<file path="src/rtl/sat_engine_pkg.sv">
// Shared SAT-engine definitions: the collector FSM encoding and the 2-bit learnt-literal codes.
package sat_engine_pkg;

  typedef enum logic [1:0] {
    ST_IDLE = 2'd0,
    ST_SCAN = 2'd1,
    ST_EMIT = 2'd2
  } state_e;

  // Per-variable learnt literal codes
  localparam logic [1:0] LIT_ABSENT  = 2'b00;
  localparam logic [1:0] LIT_POS     = 2'b01;
  localparam logic [1:0] LIT_NEG     = 2'b10;
  localparam logic [1:0] LIT_ILLEGAL = 2'b11;

  // A slot contributes to the clause only with a proper polarity code
  function automatic logic lit_present(input logic [1:0] lit);
    return (lit == LIT_POS) || (lit == LIT_NEG);
  endfunction

endpackage

</file>
<file path="src/rtl/learnt_clause_collect_lvl_top2.sv">
// Running top-two distinct decision levels: folds one literal level into
// (max, highest-strictly-below-max). sec_vld says a lower level has been seen at all,
// which is what separates "sec is really 0" from "nothing below max yet".
module lvl_top2_update #(
  parameter int WIDTH_LVL = 16
) (
  input  logic                 any_i,
  input  logic [WIDTH_LVL-1:0] max_i,
  input  logic [WIDTH_LVL-1:0] sec_i,
  input  logic                 sec_vld_i,
  input  logic [WIDTH_LVL-1:0] lvl_i,
  output logic [WIDTH_LVL-1:0] max_o,
  output logic [WIDTH_LVL-1:0] sec_o,
  output logic                 sec_vld_o
);

  // Fold lvl_i into the running pair; the first literal just seeds max
  always_comb begin
    max_o     = max_i;
    sec_o     = sec_i;
    sec_vld_o = sec_vld_i;
    if (!any_i) begin
      max_o     = lvl_i;
      sec_o     = '0;
      sec_vld_o = 1'b0;
    end else if (lvl_i > max_i) begin
      // old max is now the best level strictly below the new max
      max_o     = lvl_i;
      sec_o     = max_i;
      sec_vld_o = 1'b1;
    end else if ((lvl_i < max_i) && (!sec_vld_i || (lvl_i > sec_i))) begin
      sec_o     = lvl_i;
      sec_vld_o = 1'b1;
    end
  end

endmodule

</file>
<file path="src/rtl/learnt_clause_collect.sv">
// Learnt-clause collector: snapshots the learnt literals and their levels on start_i,
// walks one slot per cycle to get length / backtrack level / unsat / error, then
// presents the clause on a valid/ready handshake. All outputs come from flops.
module learnt_clause_collect
  import sat_engine_pkg::*;
#(
  parameter int NUM_VARS    = 8,
  parameter int WIDTH_LVL   = 16,
  parameter int WIDTH_C_LEN = 4
) (
  input  logic                          clk,
  input  logic                          rst,
  input  logic                          start_i,
  input  logic [2*NUM_VARS-1:0]         learnt_lits_i,
  input  logic [NUM_VARS*WIDTH_LVL-1:0] lvls_i,
  input  logic [WIDTH_LVL-1:0]          cur_lvl_i,
  output logic                          clause_valid_o,
  input  logic                          clause_ready_i,
  output logic [2*NUM_VARS-1:0]         clause_lits_o,
  output logic [WIDTH_C_LEN-1:0]        clause_len_o,
  output logic [WIDTH_LVL-1:0]          bkt_lvl_o,
  output logic                          unsat_o,
  output logic                          err_o,
  output logic                          busy_o
);

  localparam int                     IDX_W    = (NUM_VARS > 1) ? $clog2(NUM_VARS) : 1;
  localparam logic [IDX_W-1:0]       LAST_IDX = IDX_W'(NUM_VARS - 1);
  localparam logic [WIDTH_C_LEN-1:0] LEN_MAX  = '1;

  state_e state_q, state_d;

  // Snapshot taken on start
  logic [IDX_W-1:0]              idx_q, idx_d;
  logic [2*NUM_VARS-1:0]         lits_q, lits_d;
  logic [NUM_VARS*WIDTH_LVL-1:0] lvls_q, lvls_d;
  logic [WIDTH_LVL-1:0]          cur_lvl_q, cur_lvl_d;

  // Scan accumulators
  logic [WIDTH_C_LEN-1:0] len_q, len_d;
  logic                   any_q, any_d;
  logic [WIDTH_LVL-1:0]   max_q, max_d;
  logic [WIDTH_LVL-1:0]   sec_q, sec_d;
  logic                   sec_vld_q, sec_vld_d;
  logic                   err_q, err_d;

  // Registered clause outputs
  logic                   valid_q, valid_d;
  logic                   busy_q, busy_d;
  logic [2*NUM_VARS-1:0]  out_lits_q, out_lits_d;
  logic [WIDTH_C_LEN-1:0] out_len_q, out_len_d;
  logic [WIDTH_LVL-1:0]   bkt_q, bkt_d;
  logic                   unsat_q, unsat_d;
  logic                   out_err_q, out_err_d;

  // Current slot view
  logic [1:0]           slot_lit [NUM_VARS];
  logic [WIDTH_LVL-1:0] slot_lvl [NUM_VARS];
  logic [1:0]           cur_lit;
  logic [WIDTH_LVL-1:0] cur_slot_lvl;
  logic [WIDTH_LVL-1:0] upd_max, upd_sec;
  logic                 upd_sec_vld;
  logic                 scan_last;
  logic [WIDTH_LVL-1:0] bkt_fin;
  logic                 unsat_fin;

  // The current decision level is kept with the snapshot for observability but
  // does not enter the backtrack computation.
  logic unused_cur_lvl;
  assign unused_cur_lvl = ^cur_lvl_q;

  genvar gi;
  generate
    for (gi = 0; gi < NUM_VARS; gi++) begin : g_slot
      assign slot_lit[gi] = lits_q[2*gi +: 2];
      assign slot_lvl[gi] = lvls_q[gi*WIDTH_LVL +: WIDTH_LVL];
    end
  endgenerate

  assign cur_lit      = slot_lit[idx_q];
  assign cur_slot_lvl = slot_lvl[idx_q];
  assign scan_last    = (state_q == ST_SCAN) && (idx_q == LAST_IDX);

  lvl_top2_update #(
    .WIDTH_LVL(WIDTH_LVL)
  ) u_lvl_top2 (
    .any_i    (any_q),
    .max_i    (max_q),
    .sec_i    (sec_q),
    .sec_vld_i(sec_vld_q),
    .lvl_i    (cur_slot_lvl),
    .max_o    (upd_max),
    .sec_o    (upd_sec),
    .sec_vld_o(upd_sec_vld)
  );

  // FSM state register
  always_ff @(posedge clk) begin
    if (rst) state_q <= ST_IDLE;
    else     state_q <= state_d;
  end

  // FSM next state: start only counts in IDLE, scan runs exactly NUM_VARS cycles
  always_comb begin
    state_d = state_q;
    unique case (state_q)
      ST_IDLE: if (start_i)            state_d = ST_SCAN;
      ST_SCAN: if (idx_q == LAST_IDX)  state_d = ST_EMIT;
      ST_EMIT: if (clause_ready_i)     state_d = ST_IDLE;
      default:                         state_d = ST_IDLE;
    endcase
  end

  // FSM outputs, looked ahead one state so the flops line up with the state
  always_comb begin
    valid_d = (state_d == ST_EMIT);
    busy_d  = (state_d != ST_IDLE);
  end

  // Snapshot capture and per-slot accumulation
  always_comb begin
    idx_d     = idx_q;
    lits_d    = lits_q;
    lvls_d    = lvls_q;
    cur_lvl_d = cur_lvl_q;
    len_d     = len_q;
    any_d     = any_q;
    max_d     = max_q;
    sec_d     = sec_q;
    sec_vld_d = sec_vld_q;
    err_d     = err_q;
    unique case (state_q)
      ST_IDLE: begin
        if (start_i) begin
          lits_d    = learnt_lits_i;
          lvls_d    = lvls_i;
          cur_lvl_d = cur_lvl_i;
          idx_d     = '0;
          len_d     = '0;
          any_d     = 1'b0;
          max_d     = '0;
          sec_d     = '0;
          sec_vld_d = 1'b0;
          err_d     = 1'b0;
        end
      end
      ST_SCAN: begin
        if (lit_present(cur_lit)) begin
          if (len_q == LEN_MAX) err_d = 1'b1;
          else                  len_d = len_q + WIDTH_C_LEN'(1);
          any_d     = 1'b1;
          max_d     = upd_max;
          sec_d     = upd_sec;
          sec_vld_d = upd_sec_vld;
        end else if (cur_lit == LIT_ILLEGAL) begin
          err_d = 1'b1;
        end
        if (idx_q != LAST_IDX) idx_d = idx_q + IDX_W'(1);
      end
      default: ;
    endcase
  end

  // Clause results from the fully accumulated values (including the last slot)
  always_comb begin
    if (sec_vld_d)            bkt_fin = sec_d;
    else if (max_d == '0)     bkt_fin = '0;
    else                      bkt_fin = max_d - WIDTH_LVL'(1);
    unsat_fin = (len_d == '0) || (max_d == '0);
  end

  // Clause output registers load once, as the scan finishes, and then hold
  always_comb begin
    out_lits_d = out_lits_q;
    out_len_d  = out_len_q;
    bkt_d      = bkt_q;
    unsat_d    = unsat_q;
    out_err_d  = out_err_q;
    if (scan_last) begin
      out_lits_d = lits_q;
      out_len_d  = len_d;
      bkt_d      = bkt_fin;
      unsat_d    = unsat_fin;
      out_err_d  = err_d;
    end
  end

  // Datapath and output registers
  always_ff @(posedge clk) begin
    if (rst) begin
      idx_q      <= '0;
      lits_q     <= '0;
      lvls_q     <= '0;
      cur_lvl_q  <= '0;
      len_q      <= '0;
      any_q      <= 1'b0;
      max_q      <= '0;
      sec_q      <= '0;
      sec_vld_q  <= 1'b0;
      err_q      <= 1'b0;
      valid_q    <= 1'b0;
      busy_q     <= 1'b0;
      out_lits_q <= '0;
      out_len_q  <= '0;
      bkt_q      <= '0;
      unsat_q    <= 1'b0;
      out_err_q  <= 1'b0;
    end else begin
      idx_q      <= idx_d;
      lits_q     <= lits_d;
      lvls_q     <= lvls_d;
      cur_lvl_q  <= cur_lvl_d;
      len_q      <= len_d;
      any_q      <= any_d;
      max_q      <= max_d;
      sec_q      <= sec_d;
      sec_vld_q  <= sec_vld_d;
      err_q      <= err_d;
      valid_q    <= valid_d;
      busy_q     <= busy_d;
      out_lits_q <= out_lits_d;
      out_len_q  <= out_len_d;
      bkt_q      <= bkt_d;
      unsat_q    <= unsat_d;
      out_err_q  <= out_err_d;
    end
  end

  assign clause_valid_o = valid_q;
  assign busy_o         = busy_q;
  assign clause_lits_o  = out_lits_q;
  assign clause_len_o   = out_len_q;
  assign bkt_lvl_o      = bkt_q;
  assign unsat_o        = unsat_q;
  assign err_o          = out_err_q;

endmodule
</file>
<file path="config.mk">
export PLATFORM = asap7
export DESIGN_NAME = learnt_clause_collect
export DESIGN_NICKNAME = d
export VERILOG_FILES = /design/src/rtl/sat_engine_pkg.sv /design/src/rtl/learnt_clause_collect_lvl_top2.sv /design/src/rtl/learnt_clause_collect.sv
export SDC_FILE = /design/constraint.sdc
export NUM_CORES = 1
export LEC_CHECK = 0
export BUFFER_PORTS_ARGS = -buffer_cell BUFx2_ASAP7_75t_R
export CAP_MARGIN = 20
export CORE_UTILIZATION = 53
export CORNER = WC
export CTS_BUF_LIST = BUFx4_ASAP7_75t_R
export DETAILED_ROUTE_END_ITERATION = 12
export GPL_TIMING_DRIVEN = 0
export PLACE_DENSITY = 0.82
export SLEW_MARGIN = 20
export SYNTH_ARGS = -nofsm -noshare
export SYNTH_HDL_FRONTEND = slang
export SYNTH_SLANG_ARGS = --single-unit
</file>
<file path="constraint.sdc">
# times in ps, capacitances in fF
create_clock -name clk -period 1070 [get_ports clk]
set_input_delay 53.5 -clock clk [delete_from_list [all_inputs] [get_ports clk]]
set_output_delay 53.5 -clock clk [all_outputs]
set_load 1 [all_outputs]
</file>
<file path="asap7_excerpts/config.mk">
# Excerpt of asap7/config.mk
# The design's config.mk overrides what is set with ?=.
export DONT_USE_CELLS          = *x1p*_ASAP7* *xp*_ASAP7*
export DONT_USE_CELLS          += SDF* ICG*
export IO_PLACER_H             ?= M4
export IO_PLACER_V             ?= M5
export MIN_ROUTING_LAYER       ?= M2
export MIN_CLK_ROUTING_LAYER   ?= M4
export MAX_ROUTING_LAYER       ?= M7
</file>
<file path="asap7_excerpts/tech.lef">
# Excerpt of asap7/lef/asap7_tech_1x_201209.lef
LAYER M2
  TYPE ROUTING ;
  DIRECTION HORIZONTAL ;
  WIDTH 0.018 ;
  PITCH 0.045 0.036 ;
END M2
LAYER M3
  TYPE ROUTING ;
  DIRECTION VERTICAL ;
  PITCH 0.036 ;
  WIDTH 0.018 ;
END M3
LAYER M4
  TYPE ROUTING ;
  DIRECTION HORIZONTAL ;
  PITCH 0.048 ;
  WIDTH 0.024 ;
END M4
LAYER M5
  TYPE ROUTING ;
  DIRECTION VERTICAL ;
  PITCH 0.048 ;
  WIDTH 0.024 ;
END M5
LAYER M6
  TYPE ROUTING ;
  DIRECTION HORIZONTAL ;
  PITCH 0.064 ;
  WIDTH 0.032 ;
END M6
LAYER M7
  TYPE ROUTING ;
  DIRECTION VERTICAL ;
  PITCH 0.064 ;
  WIDTH 0.032 ;
  TYPE ROUTING ;
  DIRECTION VERTICAL ;
END M7
# Excerpt of asap7/lef/asap7sc7p5t_28_R_1x_220121a.lef
SITE asap7sc7p5t
  CLASS CORE ;
  SIZE 0.054 BY 0.270 ;
END asap7sc7p5t
</file>
<file path="asap7_excerpts/setRC.tcl">
# Excerpt of asap7/setRC.tcl
# Resistance in kohm and capacitance in fF, per um of wire. Final timing uses extracted values instead.
set_layer_rc -layer M2 -resistance 4.62311E-02 -capacitance 1.84542E-01
set_layer_rc -layer M3 -resistance 3.63251E-02 -capacitance 1.53955E-01
set_layer_rc -layer M4 -resistance 2.03083E-02 -capacitance 1.89434E-01
set_layer_rc -layer M5 -resistance 1.93005E-02 -capacitance 1.71593E-01
set_layer_rc -layer M6 -resistance 1.18619E-02 -capacitance 1.76146E-01
set_layer_rc -layer M7 -resistance 1.25311E-02 -capacitance 1.47030E-01
set_wire_rc -signal -resistance 3.23151E-02 -capacitance 1.73323E-01
set_wire_rc -clock -resistance 5.13971E-02 -capacitance 1.44549E-01
</file>
<file path="asap7_excerpts/cells.lib">
/* An excerpt, not the whole library; the values are those that the flow read. It holds, for a
   selection of cell families, the type with the most instances after synthesis of run 1. It also
   covers part of the worst setup path after synthesis of run 1. Some of that path's arcs have their
   delay table, in full. Units and nominal conditions, the same in each file, are given once. Other
   cells, attributes and tables are omitted. */
/* asap7/lib/NLDM/asap7sc7p5t_INVBUF_RVT_SS_nldm_220122.lib.gz */
library (asap7sc7p5t_INVBUF_RVT_SS_nldm_211120) {
  delay_model : table_lookup;
  capacitive_load_unit (1,ff);
  leakage_power_unit : "1pW";
  time_unit : "1ps";
  voltage_unit : "1V";
  input_threshold_pct_fall : 50;
  input_threshold_pct_rise : 50;
  nom_temperature : 100;
  nom_voltage : 0.63;
  output_threshold_pct_fall : 50;
  output_threshold_pct_rise : 50;
  slew_lower_threshold_pct_fall : 10;
  slew_lower_threshold_pct_rise : 10;
  slew_upper_threshold_pct_fall : 90;
  slew_upper_threshold_pct_rise : 90;
  operating_conditions (PVT_0P63V_100C) {
    process : 1;
    temperature : 100;
    voltage : 0.63;
  }
  lu_table_template (delay_template_7x7_x1) {
    variable_1 : input_net_transition;
    variable_2 : total_output_net_capacitance;
  }
  cell (BUFx2_ASAP7_75t_R) {
    area : 0.0729;
    leakage_power () {
      value : 1885.9;
    }
    pin (Y) {
      direction : output;
      function : "A";
    }
    pin (A) {
      direction : input;
      capacitance : 0.5065;
      rise_capacitance : 0.5065;
      fall_capacitance : 0.506375;
    }
  }
  cell (BUFx6f_ASAP7_75t_R) {
    area : 0.1458;
    pin (Y) {
      direction : output;
      function : "A";
      timing () {
        related_pin : "A";
        timing_sense : positive_unate;
        timing_type : combinational;
        cell_rise (delay_template_7x7_x1) {
          index_1 ("5, 10, 20, 40, 80, 160, 320");
          index_2 ("2.88, 5.76, 11.52, 23.04, 46.08, 92.16, 184.32");
          values ( \
            "20.5335, 24.3213, 31.0418, 43.7513, 68.6791, 118.332, 217.476", \
            "22.4354, 26.2877, 32.9521, 45.683, 70.6435, 120.283, 219.439", \
            "26.0903, 29.8465, 36.5101, 49.2132, 74.2049, 123.891, 223.056", \
            "32.6793, 36.4116, 43.1712, 55.8653, 80.8319, 130.511, 229.672", \
            "41.9632, 45.89, 52.7456, 65.4894, 90.5078, 140.126, 239.295", \
            "55.0518, 59.2984, 66.3618, 79.146, 104.113, 153.693, 252.871", \
            "72.2747, 77.3622, 84.9622, 97.9026, 122.668, 172.183, 271.924" \
          );
        }
      }
    }
    pin (A) {
      direction : input;
      capacitance : 1.11924;
      rise_capacitance : 1.11924;
      fall_capacitance : 1.11802;
    }
  }
  cell (INVx1_ASAP7_75t_R) {
    area : 0.04374;
    leakage_power () {
      value : 707.158;
    }
    pin (Y) {
      direction : output;
      function : "!A";
    }
    pin (A) {
      direction : input;
      capacitance : 0.578766;
      rise_capacitance : 0.578766;
      fall_capacitance : 0.578112;
    }
  }
}
/* asap7/lib/NLDM/asap7sc7p5t_OA_RVT_SS_nldm_211120.lib.gz */
library (asap7sc7p5t_OA_RVT_SS_nldm_211120) {
  cell (OA211x2_ASAP7_75t_R) {
    area : 0.11664;
    leakage_power () {
      value : 2244.72;
    }
    pin (Y) {
      direction : output;
      function : "(A1 * B * C) + (A2 * B * C)";
    }
    pin (A1) {
      direction : input;
      capacitance : 0.452518;
      rise_capacitance : 0.450054;
      fall_capacitance : 0.452518;
    }
    pin (A2) {
      direction : input;
      capacitance : 0.481403;
      rise_capacitance : 0.481403;
      fall_capacitance : 0.480953;
    }
    pin (B) {
      direction : input;
      capacitance : 0.364942;
      rise_capacitance : 0.364942;
      fall_capacitance : 0.359935;
    }
    pin (C) {
      direction : input;
      capacitance : 0.375156;
      rise_capacitance : 0.375156;
      fall_capacitance : 0.368269;
    }
  }
}
/* asap7/lib/NLDM/asap7sc7p5t_SEQ_RVT_SS_nldm_220123.lib */
library (asap7sc7p5t_SEQ_RVT_SS_nldm_220123) {
  cell (DFFHQNx1_ASAP7_75t_R) {
    area : 0.2916;
    leakage_power () {
      value : 3148.24;
    }
    pin (QN) {
      direction : output;
      function : "IQN";
    }
    pin (CLK) {
      direction : input;
      capacitance : 0.446638;
      rise_capacitance : 0.446567;
      fall_capacitance : 0.446638;
    }
    pin (D) {
      direction : input;
      capacitance : 0.524726;
      rise_capacitance : 0.524726;
      fall_capacitance : 0.518657;
    }
    ff (IQN,IQNN) {
      clocked_on : "CLK";
      next_state : "!D";
    }
  }
}
/* asap7/lib/NLDM/asap7sc7p5t_SIMPLE_RVT_SS_nldm_211120.lib.gz */
library (asap7sc7p5t_SIMPLE_RVT_SS_nldm_211120) {
  lu_table_template (delay_template_7x7_x1) {
    variable_1 : input_net_transition;
    variable_2 : total_output_net_capacitance;
  }
  cell (AND2x2_ASAP7_75t_R) {
    area : 0.08748;
    pin (Y) {
      direction : output;
      function : "(A * B)";
      timing () {
        related_pin : "B";
        timing_sense : positive_unate;
        timing_type : combinational;
        cell_fall (delay_template_7x7_x1) {
          index_1 ("5, 10, 20, 40, 80, 160, 320");
          index_2 ("1.44, 2.88, 5.76, 11.52, 23.04, 46.08, 92.16");
          values ( \
            "28.4799, 33.1928, 41.1152, 55.6228, 83.7529, 139.663, 251.243", \
            "30.1334, 34.8366, 42.7967, 57.3146, 85.4659, 141.352, 252.937", \
            "33.7086, 38.4094, 46.3877, 60.9097, 89.1309, 145.002, 256.54", \
            "40.9098, 45.5245, 53.4123, 67.8477, 96.0312, 151.862, 263.44", \
            "52.0512, 57.0897, 65.2995, 79.9126, 107.983, 163.351, 274.894", \
            "67.3305, 72.7524, 81.4372, 96.4364, 124.595, 180.207, 290.629", \
            "87.5312, 93.6967, 103.125, 118.586, 147.11, 203.057, 314.595" \
          );
        }
      }
    }
    pin (A) {
      direction : input;
      capacitance : 0.447496;
      rise_capacitance : 0.447496;
      fall_capacitance : 0.437154;
    }
    pin (B) {
      direction : input;
      capacitance : 0.490388;
      rise_capacitance : 0.489888;
      fall_capacitance : 0.490388;
    }
  }
  cell (NAND2x1_ASAP7_75t_R) {
    area : 0.08748;
    leakage_power () {
      value : 1019.9;
    }
    pin (Y) {
      direction : output;
      function : "(!A) + (!B)";
    }
    pin (A) {
      direction : input;
      capacitance : 0.924899;
      rise_capacitance : 0.924899;
      fall_capacitance : 0.89242;
    }
    pin (B) {
      direction : input;
      capacitance : 0.924444;
      rise_capacitance : 0.924352;
      fall_capacitance : 0.924444;
    }
  }
}
</file>
== Cells and area after synthesis of run 1, for the excerpt's cell types ==
Instances and area
  BUFx2: count 262, area 19.100 um^2
  DFFHQNx1: count 227, area 66.193 um^2
  NAND2x1: count 223, area 19.508 um^2
  OA211x2: count 192, area 22.395 um^2
  INVx1: count 90, area 3.937 um^2
  AND2x2: count 62, area 5.424 um^2
  BUFx6f: count 5, area 0.729 um^2
  types not in the excerpt (37): count 470, area 55.929 um^2
  all cells: count 1531, area 193.214 um^2

== Slew, load and delay along the worst setup path after synthesis of run 1 ==
OpenSTA, ideal clock, no wires.
Launch
  kind: flip-flop to flip-flop
  launch clock arrival: 0.0 ps
Arcs
  DFFHQNx1: pins CLK->QN, edges rise->fall, input slew 0.0 ps, fanout 1, load capacitance 2.17 fF, arc delay 82.1 ps
  BUFx12f: pins A->Y, edges fall->fall, input slew 47.7 ps, fanout 7, load capacitance 9.31 fF, arc delay 40.0 ps
  BUFx12f: pins A->Y, edges fall->fall, input slew 17.1 ps, fanout 10, load capacitance 8.44 fF, arc delay 29.6 ps
  BUFx3: pins A->Y, edges fall->fall, input slew 15.2 ps, fanout 10, load capacitance 8.39 fF, arc delay 41.9 ps
  AND2x2: pins B->Y, edges fall->fall, input slew 34.8 ps, fanout 1, load capacitance 0.51 fF, arc delay 36.0 ps
  OA33x2: pins B1->Y, edges fall->fall, input slew 11.4 ps, fanout 4, load capacitance 3.02 fF, arc delay 67.2 ps
  NAND2x1: pins B->Y, edges fall->rise, input slew 35.4 ps, fanout 5, load capacitance 4.83 fF, arc delay 50.2 ps
  XNOR2x2: pins B->Y, edges rise->fall, input slew 80.7 ps, fanout 1, load capacitance 0.51 fF, arc delay 65.6 ps
  OR4x1: pins C->Y, edges fall->fall, input slew 15.0 ps, fanout 1, load capacitance 0.83 fF, arc delay 58.7 ps
  OA31x2: pins A2->Y, edges fall->fall, input slew 23.5 ps, fanout 1, load capacitance 0.46 fF, arc delay 37.0 ps
  AO222x2: pins B2->Y, edges fall->fall, input slew 15.7 ps, fanout 1, load capacitance 1.12 fF, arc delay 65.3 ps
  BUFx6f: pins A->Y, edges fall->fall, input slew 23.6 ps, fanout 6, load capacitance 6.54 fF, arc delay 34.2 ps
  NAND2x2: pins B->Y, edges fall->rise, input slew 18.4 ps, fanout 5, load capacitance 3.29 fF, arc delay 23.3 ps
  BUFx6f: pins A->Y, edges rise->rise, input slew 42.1 ps, fanout 10, load capacitance 6.60 fF, arc delay 37.9 ps
  OA22x2: pins A2->Y, edges rise->rise, input slew 22.6 ps, fanout 6, load capacitance 3.57 fF, arc delay 44.7 ps
  AND4x2: pins A->Y, edges rise->rise, input slew 34.2 ps, fanout 6, load capacitance 5.06 fF, arc delay 72.0 ps
  AND3x4: pins B->Y, edges rise->rise, input slew 51.8 ps, fanout 5, load capacitance 2.73 fF, arc delay 50.7 ps
  BUFx6f: pins A->Y, edges rise->rise, input slew 22.3 ps, fanout 10, load capacitance 5.15 fF, arc delay 29.8 ps
  AND3x1: pins C->Y, edges rise->rise, input slew 18.6 ps, fanout 1, load capacitance 0.82 fF, arc delay 38.0 ps
  OA31x2: pins A2->Y, edges rise->rise, input slew 22.3 ps, fanout 1, load capacitance 0.52 fF, arc delay 38.7 ps
End of the path
  data arrival time: 943.0 ps
  data required time: 1041.2 ps
  slack: 98.2 ps

==> results.json, run 1 <==
{
  "outcome": "complete, no violations",
  "detailed_route_wire_length_per_cell_um": 2.41,
  "cp_cell_sequence": "BUFx12f > INVx5 > BUFx6f > NAND2x1 > AO33x2 > OA21x2 > OR4x1 > OR5x1 > OA31x2 > AO222x2 > BUFx6f > NAND2x2 > BUFx6f > OA22x2 > AND4x2 > BUFx6f > BUFx12f > NAND3x1 > OA211x2 > AOI221x1",
  "synth.yosys.seq_area_share": 0.343,
  "hp-class": "in -> reg",
  "cts_buffers": 41,
  "fp.coreArea_sq_um": 360,
  "yosysTopAreaCell": "DFFHQNx1_ASAP7_75t_R",
  "post-route-util": 0.632,
  "max_clock_freq_ghz": 0.955,
  "clockBufferDepth": 3,
  "drive_above_1_share": 0.580,
  "fp.dieArea_sq_um": 445,
  "worst_slew_pin_slew_ps": 113,
  "max_slew_margin": 0.645,
  "critPathCapture": "bkt_lvl_o[14]$_SDFFE_PP0P_",
  "gpl.final_weighted_congestion": 0.615,
  "cell_family_with_the_largest_share_of_critical_path_delay": "compound AO/OA/AOI/OAI gates",
  "ant_nets": 0,
  "final.period_utilization": 0.978,
  "worstReg2RegStart": "idx_q[0]$_SDFFE_PP0P_",
  "vias_in_the_first_global_route": 14200,
  "synth_fp_nets": 1695,
  "clock_sink_count": 227,
  "root_buffer": "BUFx4_ASAP7_75t_R",
  "floorplan.die.width_um": 21.1,
  "worst-path-stages": 20,
  "synth-simple-area-share": 0.211,
  "post_synth_xor_area_fraction": 0.0282,
  "r2r_end": "bkt_lvl_o[14]$_SDFFE_PP0P_",
  "grt_usage": 0.131,
  "n_antenna_cell": 0,
  "timing.final.max_slew_violations": 0,
  "overflow": 0,
  "synth-compound-area-share": 0.280,
  "synth.most_common_cell": "BUFx2_ASAP7_75t_R",
  "cts.reportedPaths.clkPinSlew_ps": 29,
  "areaGrowthSynthToFinish_pct": 17.8,
  "filler_free_cell_count_of_the_finished_design": 2064,
  "detail_route.vias_per_cell": 7.45,
  "port-buffer-count": 186,
  "timing.max_cap.violations": 0,
  "critPathMaxFanout": 10,
  "synthFlopType": "DFFHQNx1_ASAP7_75t_R",
  "postSynthAreaPerCell_sq_um": 0.126,
  "worst-endpoint-arrival_ps": 1158,
  "cts_tree": "built",
  "reg2regPathDepth": 20,
  "setup_viol": 0,
  "yosys.area.top_type_share": 0.343,
  "crit_buf_inv": 7,
  "setup_repair_after_global_routing_missed_its_margin": "false",
  "cp_slowest_stage_delay_ps": 95,
  "post_synth_most_frequent_cells": "BUFx2_ASAP7_75t_R (262), DFFHQNx1_ASAP7_75t_R (227), NAND2x1_ASAP7_75t_R (223), OA211x2_ASAP7_75t_R (192), INVx1_ASAP7_75t_R (90)",
  "via_count": 15400,
  "synth_cells": 1531,
  "ioPinCount": 204,
  "highest_delay_cell_along_the_critical_path": "OR5x1_ASAP7_75t_R",
  "netlist_top_cells_area": "DFFHQNx1_ASAP7_75t_R (34%), OA211x2_ASAP7_75t_R (12%), NAND2x1_ASAP7_75t_R (10%)",
  "synth_warnings": 1,
  "critical_path.most_common_cell": "BUFx6f_ASAP7_75t_R",
  "setup.worst_path.start_class": "flop",
  "final-hold-violation-count": 0,
  "post_synth_fa_ha_maj_area_fraction": 0.00679,
  "fin_worst_skew_ps": 10.1,
  "grt_max_degree": 11,
  "synth.lib_cells_used.distinct": 44,
  "routed_wl_um": 4970,
  "timing.final.crit_period_ps": 1047,
  "first_iter_violations": 447,
  "postSynth.asyncResetShare": 0,
  "die-height_um": 21.1,
  "timing.setup.critical_path_class": "reg -> reg",
  "combinational_family_with_the_most_area_after_synthesis": "compound AO/OA/AOI/OAI gates",
  "crit_required_ps": 1182,
  "leakage_nw": 2860,
  "crit_start": "idx_q[0]$_SDFFE_PP0P_",
  "drtPass1Iterations": 6,
  "placed_wire_length_estimate_after_detailed_placement_um": 3810,
  "grt_pass1_wl_um": 7500,
  "floorplan.rows": 70,
  "fin_hold_ws_ps": 11.2,
  "layout.nets": 2059,
  "timing.reg2reg.setup_slack_ps": 23,
  "power_mw": 0.564,
  "setup-tns-final_ps": 0,
  "vdd_ir_drop_max_uv": 807,
  "power_density_over_cell_area_nw_per_um2": 2480,
  "numPlacedInstances": 1857,
  "clk-insertion-delay-late_ps": 139,
  "dr_drc_count": 0,
  "htree_num_levels": 2,
  "initial_utilization": 0.536,
  "ys_seq_elements": 227,
  "cp-end-kind": "flop",
  "syn-cell-area_sq_um": 193
}
## cell usage in the layout, fill, tap and decap left out, types with 3 or more instances in the layout
cell type,count
OA22x2_ASAP7_75t_R,31
AO33x2_ASAP7_75t_R,10
AO221x1_ASAP7_75t_R,15
AOI221x1_ASAP7_75t_R,13
NAND3x1_ASAP7_75t_R,9
DFFHQNx1_ASAP7_75t_R,227
AOI21x1_ASAP7_75t_R,31
OAI22x1_ASAP7_75t_R,11
INVx2_ASAP7_75t_R,18
AO31x2_ASAP7_75t_R,4
MAJx2_ASAP7_75t_R,10
INVx1_ASAP7_75t_R,89
AND5x1_ASAP7_75t_R,4
NAND2x2_ASAP7_75t_R,3
BUFx4_ASAP7_75t_R,55
BUFx12f_ASAP7_75t_R,4
AND4x1_ASAP7_75t_R,12
BUFx3_ASAP7_75t_R,8
AND2x2_ASAP7_75t_R,62
NAND2x1_ASAP7_75t_R,221
XNOR2x2_ASAP7_75t_R,25
OR2x2_ASAP7_75t_R,35
NOR3x1_ASAP7_75t_R,4
OAI21x1_ASAP7_75t_R,5
BUFx2_ASAP7_75t_R,579
OA211x2_ASAP7_75t_R,192
OA21x2_ASAP7_75t_R,47
OR4x1_ASAP7_75t_R,5
XOR2x2_ASAP7_75t_R,9
OR3x1_ASAP7_75t_R,22
NOR2x1_ASAP7_75t_R,46
AO211x2_ASAP7_75t_R,7
BUFx6f_ASAP7_75t_R,6
AND3x1_ASAP7_75t_R,19
AO21x1_ASAP7_75t_R,68
## logic make-up (layout without fill, tap and decap cells)
logic type	count (synthesis)	count (layout)
adder cells (fa/ha/maj)	10	10
flip-flops	227	227
buffers and inverters	368	761
AO/OA/AOI/OAI	445	445
AND/OR/NAND/NOR	447	447
XOR/XNOR	34	34
## power by group
part | internal [mW] | total (mW) | switching [mW]
clock network | 0.0744 | 0.148 | 0.0739
registers | 0.213 | 0.225 | 0.0108
logic | 0.100 | 0.191 | 0.0885
## worst reg2reg max path, stage delays in order, from the launching register on
cell and delay [ps]:
DFFHQNx1_ASAP7_75t_R 94, BUFx12f_ASAP7_75t_R 41, INVx5_ASAP7_75t_R 28, BUFx6f_ASAP7_75t_R 42
NAND2x1_ASAP7_75t_R 18, AO33x2_ASAP7_75t_R 81, OA21x2_ASAP7_75t_R 51, OR4x1_ASAP7_75t_R 71
OR5x1_ASAP7_75t_R 95, OA31x2_ASAP7_75t_R 49, AO222x2_ASAP7_75t_R 66, BUFx6f_ASAP7_75t_R 35
NAND2x2_ASAP7_75t_R 29, BUFx6f_ASAP7_75t_R 40, OA22x2_ASAP7_75t_R 42, AND4x2_ASAP7_75t_R 60
BUFx6f_ASAP7_75t_R 38, BUFx12f_ASAP7_75t_R 34, NAND3x1_ASAP7_75t_R 25, OA211x2_ASAP7_75t_R 61
AOI221x1_ASAP7_75t_R 23
## how the worst min path moves through the flow
stage	startpoint	endpoint	slack (ps)	cells past startpoint
CTS	clause_ready_i	state_q[1]$_SDFF_PP0_	1	5
global placement	clause_len_o[3]$_SDFFE_PP0P_	clause_len_o[3]$_SDFFE_PP0P_	86	1
finish	start_i	len_q[1]$_SDFF_PP0_	11	4
floorplan	clause_ready_i	state_q[1]$_SDFF_PP0_	74	2
detailed placement	bkt_lvl_o[10]$_SDFFE_PP0P_	bkt_lvl_o[10]$_SDFFE_PP0P_	90	1
global route	start_i	len_q[1]$_SDFF_PP0_	6	4
## per-layer routing
metal  track usage  wire, um  vias up
M6               0         0        2
M1               -         -     5895
M7               0         1        -
M5          0.0317       171        4
M3           0.266      2350     1161
M2           0.302      1780     8131
M4          0.0368       658      179
## metrics by stage
stage	worst slack [ps]	area, sq um
6_report	23.1	228
3_5_place_dp	-16.3	211
5_1_grt	0.519	228
3_3_place_gp	-13.1	211
4_1_cts	1.02	227
2_1_floorplan	98.2	193
## area by class of cell
class                           instances  area [sq um]
Sequential cell                       227          66.2
Clock inverter                         17         0.991
Fill cell                            1801           133
Buffer                                277          21.5
Inverter                               91          4.05
Timing Repair Buffer                  321          23.5
Tap cell                              140          4.08
Multi-Input combinational cell        936           102
Clock buffer                           55          5.61
## repair_timing
action                     CTS  global route
hold buffers               127             1
setup buffers                0             7
pin swaps                    0             4
setup endpoints to repair   10            15
hold endpoints to repair   126             1
resized for setup            2             4
## flip-flops by register name, indices dropped and copies added (netlist names)
name,count
unsat_o,1
sec_vld_q,1
lvls_q,128
len_q,4
err_o,1
sec_q,16
clause_lits_o,16
any_q,1
state_q,2
clause_len_o,4
err_q,1
max_q,16
lits_q,16
busy_o,1
idx_q,3
bkt_lvl_o,16
Note: power is estimated with default switching activity, not from simulation.
==> inputs of run 2 (changes only) <==
--- a/config.mk
+++ b/config.mk
@@ -7,12 +7,12 @@
 export LEC_CHECK = 0
 export BUFFER_PORTS_ARGS = -buffer_cell BUFx2_ASAP7_75t_R
 export CAP_MARGIN = 20
-export CORE_UTILIZATION = 53
+export CORE_UTILIZATION = 50
 export CORNER = WC
 export CTS_BUF_LIST = BUFx4_ASAP7_75t_R
 export DETAILED_ROUTE_END_ITERATION = 12
 export GPL_TIMING_DRIVEN = 0
-export PLACE_DENSITY = 0.82
+export PLACE_DENSITY_LB_ADDON = 0.3
 export SLEW_MARGIN = 20
 export SYNTH_ARGS = -nofsm -noshare
 export SYNTH_HDL_FRONTEND = slang
==> run 2 against run 1 <==
  * Via count is essentially flat
  * Die area grew 5.4%
  * Final cell count is essentially flat
  * Largest power group unchanged
  * Maximum frequency shrank 0.26%
  * Sequential power is essentially flat
  * Power grew 0.81%
  * Register-to-register slack lost 3 ps
  * Count of clock-buffer cells in the layout grew 5
  * Critical path type unchanged
  * Sequential share of layout area is essentially flat
==> results.json, run 2 (synthesized netlist as in run 1, its figures left out) <==
{
  "initial_utilization": 0.507,
  "post-route-util": 0.598,
  "power_mw": 0.569,
  "areaGrowthSynthToFinish_pct": 17.9,
  "cp_cell_sequence": "BUFx12f > BUFx3 > AND2x2 > AO21x1 > OAI22x1 > OR2x2 > XNOR2x2 > OR5x1 > OA31x2 > AO222x2 > BUFx6f > NAND2x2 > BUFx6f > OA22x2 > AND4x2 > BUFx6f > BUFx12f > NAND3x1 > OA211x2 > AOI221x1",
  "crit_buf_inv": 6,
  "cts.reportedPaths.clkPinSlew_ps": 27,
  "worst_slew_pin_slew_ps": 114,
  "p_seq_frac": 0.395,
  "net-switching-power_mw": 0.172,
  "max_clock_freq_ghz": 0.953,
  "dr_drc_count": 0,
  "vias_in_the_first_global_route": 13900,
  "timing.max_cap.violations": 0,
  "port-buffer-count": 186,
  "final-hold-violation-count": 0,
  "setup_repair_after_global_routing_missed_its_margin": "false",
  "max_slew_margin": 0.644,
  "vdd_ir_drop_max_uv": 735,
  "grt_max_degree": 11,
  "clock_sink_count": 227,
  "filler_free_cell_count_of_the_finished_design": 2065,
  "root_buffer": "BUFx4_ASAP7_75t_R",
  "combinationalPowerShare": 0.338,
  "cell_family_with_the_largest_share_of_critical_path_delay": "compound AO/OA/AOI/OAI gates",
  "fp.dieArea_sq_um": 469,
  "routed_wl_um": 5090,
  "highest_delay_cell_along_the_critical_path": "OR5x1_ASAP7_75t_R",
  "floorplan.die.width_um": 21.7,
  "first_iter_violations": 365,
  "die-height_um": 21.7,
  "fp.coreArea_sq_um": 381,
  "largest_register_ffs": 128,
  "gpl.final_weighted_congestion": 0.604,
  "switching_share": 0.303,
  "critical_path.most_common_cell": "BUFx6f_ASAP7_75t_R",
  "placed_wire_length_estimate_after_detailed_placement_um": 3950,
  "drive_above_1_share": 0.580,
  "critPathMaxFanout": 10,
  "leakage_nw": 2860,
  "p_int_mw": 0.393,
  "clockBufferDepth": 3,
  "grt_pass1_wl_um": 7510,
  "power_density_over_cell_area_nw_per_um2": 2500,
  "pwr-share-clk": 0.267,
  "floorplan.rows": 72,
  "setup.worst_path.start_class": "flop",
  "hp-class": "in -> reg",
  "ant_nets": 0,
  "multiInputGateArea_sq_um": 102,
  "ioPinCount": 204,
  "detailed_route_wire_length_per_cell_um": 2.46,
  "cp_slowest_stage_delay_ps": 97,
  "fin_worst_skew_ps": 11.8,
  "worst-endpoint-arrival_ps": 1162,
  "layout.nets": 2061,
  "detail_route.vias_per_cell": 7.44,
  "clk-insertion-delay-late_ps": 141,
  "outcome": "complete, no violations",
  "layout.filler_cells": 1980,
  "setup-tns-final_ps": 0,
  "cts_buffers": 42,
  "timing.setup.critical_path_class": "reg -> reg",
  "timing.final.crit_period_ps": 1050,
  "layout_common_cells": "BUFx2_ASAP7_75t_R (580), DFFHQNx1_ASAP7_75t_R (227), NAND2x1_ASAP7_75t_R (221)",
  "final-seq-area_sq_um": 66.2,
  "overflow": 0,
  "n_antenna_cell": 0,
  "cp-end-kind": "flop",
  "timing.final.max_slew_violations": 0,
  "mostFrequentLayoutCell": "BUFx2_ASAP7_75t_R",
  "setup_viol": 0,
  "cts_tree": "built",
  "final.period_utilization": 0.981,
  "crit_required_ps": 1182,
  "htree_num_levels": 2,
  "grt_usage": 0.130,
  "via_count": 15400,
  "numPlacedInstances": 1861,
  "top_register": "lvls_q",
  "fin_hold_ws_ps": 10.8,
  "drtPass1Iterations": 4
}
-- run 2: changes by cell type in the layout (fill, tap and decap cells not counted) --
cell / change
BUFx2_ASAP7_75t_R: +1
NOR2x2_ASAP7_75t_R: +1
OR3x2_ASAP7_75t_R: +1
OR3x1_ASAP7_75t_R: -1
BUFx3_ASAP7_75t_R: +1
NOR2x1_ASAP7_75t_R: -1
INVx2_ASAP7_75t_R: -9
BUFx4_ASAP7_75t_R: +5
BUFx6f_ASAP7_75t_R: -1
-- run 2: power groups by stage --
| stage | Sequential, mW | Clock (mW) | Combinational (mW) |
|---|---|---|---|
| 6_report | 0.224 | 0.152 | 0.192 |
| 2_1_floorplan | 0.229 | 0 | 0.155 |
| 3_5_place_dp | 0.231 | 0 | 0.182 |
| 4_1_cts | 0.224 | 0.152 | 0.189 |
| 3_3_place_gp | 0.231 | 0 | 0.180 |
| 5_1_grt | 0.225 | 0.160 | 0.199 |
-- run 2: final cells by class --
| class | count | share of cell area |
|---|---|---|
| Clock buffer | 60 | 0.0269 |
| Sequential cell | 227 | 0.291 |
| Clock inverter | 8 | 0.00205 |
| Buffer | 277 | 0.0943 |
| Inverter | 91 | 0.0178 |
| Tap cell | 144 | 0.0184 |
| Timing Repair Buffer | 322 | 0.103 |
| Multi-Input combinational cell | 936 | 0.447 |
-- run 2: what timing repair did --
item / 4_1_cts / 5_1_grt
hold endpoints to repair: 126 / 0
hold buffers: 128 / 0
resized for setup: 3 / 6
pin swaps: 3 / 2
endpoints found under the setup margin: 9 / 11
cloned: 0 / 1
setup buffers: 1 / 6
-- run 2: layer usage --
metal	global-route usage	wire length [um]
M2	0.306	1910
M3	0.254	2360
M4	0.0383	630
M6	0	0
M7	0	0
M5	0.0347	188
-- run 2: final timing paths --
path,start,endpoint,slack (ps),cells past startpoint
worst max-delay path,idx_q[0]$_SDFFE_PP0P_,bkt_lvl_o[14]$_SDFFE_PP0P_,20,20
worst min-delay path,start_i,len_q[1]$_SDFF_PP0_,11,4
worst max register to register,idx_q[0]$_SDFFE_PP0P_,bkt_lvl_o[14]$_SDFFE_PP0P_,20,20
worst min register to register,clause_len_o[3]$_SDFFE_PP0P_,clause_len_o[3]$_SDFFE_PP0P_,88,1
-- run 2: worst min-delay path, stage by stage --
cell,delay (ps)
BUFx2_ASAP7_75t_R,25
OA21x2_ASAP7_75t_R,38
AO21x1_ASAP7_75t_R,37
NOR2x1_ASAP7_75t_R,17
-- run 2: through the flow --
stage | cell area [sq um] | setup slack (ps)
after floorplan | 193 | 98.2
after global placement | 211 | -12.1
after detailed placement | 211 | -13.4
after CTS | 227 | 0.136
after global routing | 228 | 1.14
final | 228 | 20.3
==> inputs of run 3 (changes only) <==
--- a/config.mk
+++ b/config.mk
@@ -13,6 +13,7 @@
 export DETAILED_ROUTE_END_ITERATION = 12
 export GPL_TIMING_DRIVEN = 0
 export PLACE_DENSITY_LB_ADDON = 0.3
+export RECOVER_POWER = 100
 export SLEW_MARGIN = 20
 export SYNTH_ARGS = -nofsm -noshare
 export SYNTH_HDL_FRONTEND = slang
==> run 3 against run 2 <==
  * Flip-flop and latch count unchanged
  * Clock power barely moved
  * Count of clock-buffer cells in the layout stayed put
  * Worst setup slack got worse by 1.2 ps
  * Clock skew up 0.14 ps
  * Global-route usage did not move
  * Largest cell class unchanged
  * Largest power group unchanged
  * Die area unchanged
  * Hold slack got worse by 0.16 ps
==> results.json, run 3 (synthesized netlist as in run 1, its figures left out) <==
{
  "floorplan.rows": 72,
  "htree_num_levels": 2,
  "initial_utilization": 0.507,
  "top_register": "lvls_q",
  "place_ws_ps": -13.4,
  "layout.nets": 2061,
  "port-buffer-count": 186,
  "crit_required_ps": 1182,
  "critPathMaxFanout": 10,
  "hold_path_end": "len_q[1]$_SDFF_PP0_",
  "timing.final.crit_period_ps": 1051,
  "gpl.final_weighted_congestion": 0.604,
  "global_route.usage.m3": 0.254,
  "worst_slew_pin_slew_ps": 114,
  "fp.dieArea_sq_um": 469,
  "cts.reportedPaths.clkPinSlew_ps": 27,
  "r2r_end": "bkt_lvl_o[14]$_SDFFE_PP0P_",
  "mostFrequentLayoutCell": "BUFx2_ASAP7_75t_R",
  "final.period_utilization": 0.982,
  "floorplan.die.width_um": 21.7,
  "fraction_of_m4_tracks_used_by_global_routing": 0.0383,
  "power_density_over_cell_area_nw_per_um2": 2500,
  "n_antenna_cell": 0,
  "vdd_ir_drop_max_uv": 735,
  "power_mw": 0.569,
  "cts_buffers": 42,
  "areaGrowthSynthToFinish_pct": 17.9,
  "ant_nets": 0,
  "overflow": 0,
  "first_iter_violations": 365,
  "setup-tns-final_ps": 0,
  "placed_wire_length_estimate_after_detailed_placement_um": 3950,
  "ioPinCount": 204,
  "via_count": 15400,
  "busiest_layer": "M2",
  "max_slew_margin": 0.644,
  "drive_above_1_share": 0.580,
  "fp.coreArea_sq_um": 381,
  "grt_pass1_wl_um": 7510,
  "final-hold-violation-count": 0,
  "routed_wl_um": 5090,
  "max_clock_freq_ghz": 0.952,
  "timing.reg2reg.setup_slack_ps": 19,
  "cp-end-kind": "flop",
  "vias_in_the_first_global_route": 13900,
  "detailed_route_wire_length_per_cell_um": 2.46,
  "leakage_nw": 2860,
  "setup_viol": 0,
  "die-height_um": 21.7,
  "clock_sink_count": 227,
  "setup.worst_path.start_class": "flop",
  "reg2regPathDepth": 20,
  "fin_worst_skew_ps": 12.0,
  "fin_hold_ws_ps": 10.6,
  "root_buffer": "BUFx4_ASAP7_75t_R",
  "detail_route.vias_per_cell": 7.45,
  "min-delay-start": "start_i",
  "layout_common_cells": "BUFx2_ASAP7_75t_R (581), DFFHQNx1_ASAP7_75t_R (227), NAND2x1_ASAP7_75t_R (221)",
  "timing.max_cap.violations": 0,
  "holdPathStages": 4,
  "clockBufferDepth": 3,
  "setup_repair_after_global_routing_missed_its_margin": "false",
  "grt.m2_usage": 0.306,
  "worst-endpoint-arrival_ps": 1163,
  "hp-class": "in -> reg",
  "largest_register_ffs": 128,
  "timing.final.max_slew_violations": 0,
  "clk-insertion-delay-late_ps": 141,
  "worstReg2RegStart": "idx_q[0]$_SDFFE_PP0P_",
  "outcome": "complete, no violations",
  "post-route-worst-setup-slack_ps": 19.1,
  "grt_max_degree": 11,
  "timing.setup.critical_path_class": "reg -> reg",
  "cts_tree": "built",
  "grt_usage": 0.130,
  "dr_drc_count": 0,
  "drtPass1Iterations": 4
}
-- run 3: changes by cell type in the layout (fill, tap and decap cells not counted) --
cell / delta
BUFx2_ASAP7_75t_R: +1
BUFx3_ASAP7_75t_R: -1
-- run 3: critical path, cell delays in order (launching register included) --
cell and delay (ps):
DFFHQNx1_ASAP7_75t_R 95, BUFx12f_ASAP7_75t_R 41, BUFx3_ASAP7_75t_R 46, AND2x2_ASAP7_75t_R 39, AO21x1_ASAP7_75t_R 40, OAI22x1_ASAP7_75t_R 46
OR2x2_ASAP7_75t_R 53, XNOR2x2_ASAP7_75t_R 58, OR5x1_ASAP7_75t_R 97, OA31x2_ASAP7_75t_R 47, AO222x2_ASAP7_75t_R 65, BUFx6f_ASAP7_75t_R 35
NAND2x2_ASAP7_75t_R 30, BUFx6f_ASAP7_75t_R 38, OA22x2_ASAP7_75t_R 41, AND4x2_ASAP7_75t_R 60, BUFx6f_ASAP7_75t_R 37, BUFx12f_ASAP7_75t_R 32
NAND3x1_ASAP7_75t_R 24, OA211x2_ASAP7_75t_R 61, AOI221x1_ASAP7_75t_R 24
-- run 3: through the flow --
step	util	cell area (sq um)	instances
detailed placement	0.554	211	1861
global placement	0.554	211	1861
global route	0.598	228	2065
floorplan	-	193	1531
CTS	0.596	227	2058
finish	0.598	228	2065
-- run 3: repair_timing --
item,in CTS,in global routing
endpoints found under the setup margin,9,11
cloned,0,1
pin swaps,3,2
setup buffers,1,6
resized for setup,3,6
hold buffers,128,0
hold endpoints to repair,126,0
-- run 3: final cells by class --
cell class	instances	area (sq um)
clock inverters	8	0.467
repair buffers	322	23.5
inverters	91	4.05
fillers	1981	153
multi-input cells	936	102
well taps	144	4.20
flip-flops and latches	227	66.2
clock buffers	60	6.12
plain buffers	277	21.5
-- run 3: power breakdown --
group	switching, mW	leakage [nW]	internal, mW
clock network	0.0727	105	0.0792
registers	0.0105	616	0.213
logic	0.0891	2140	0.101
-- run 3: worst max-delay path by stage --
stage                     startpoint                         end  slack (ps)  depth (start not counted)
3_5_place_dp   idx_q[2]$_SDFFE_PP0P_        unsat_o$_SDFFE_PP0P_         -13                         18
3_3_place_gp   idx_q[2]$_SDFFE_PP0P_        unsat_o$_SDFFE_PP0P_         -12                         18
2_1_floorplan  idx_q[0]$_SDFFE_PP0P_        unsat_o$_SDFFE_PP0P_          98                         19
5_1_grt        idx_q[0]$_SDFFE_PP0P_  bkt_lvl_o[14]$_SDFFE_PP0P_           1                         20
6_report       idx_q[0]$_SDFFE_PP0P_  bkt_lvl_o[14]$_SDFFE_PP0P_          19                         20
4_1_cts        idx_q[0]$_SDFFE_PP0P_        unsat_o$_SDFFE_PP0P_         0.1                         19
-- run 3: routing by layer --
metal  wire [um]  part of all wire
M2          1910              0.38
M3          2360              0.46
M4           632              0.12
M5           186             0.037
M6             0                 0
M7             0                 0
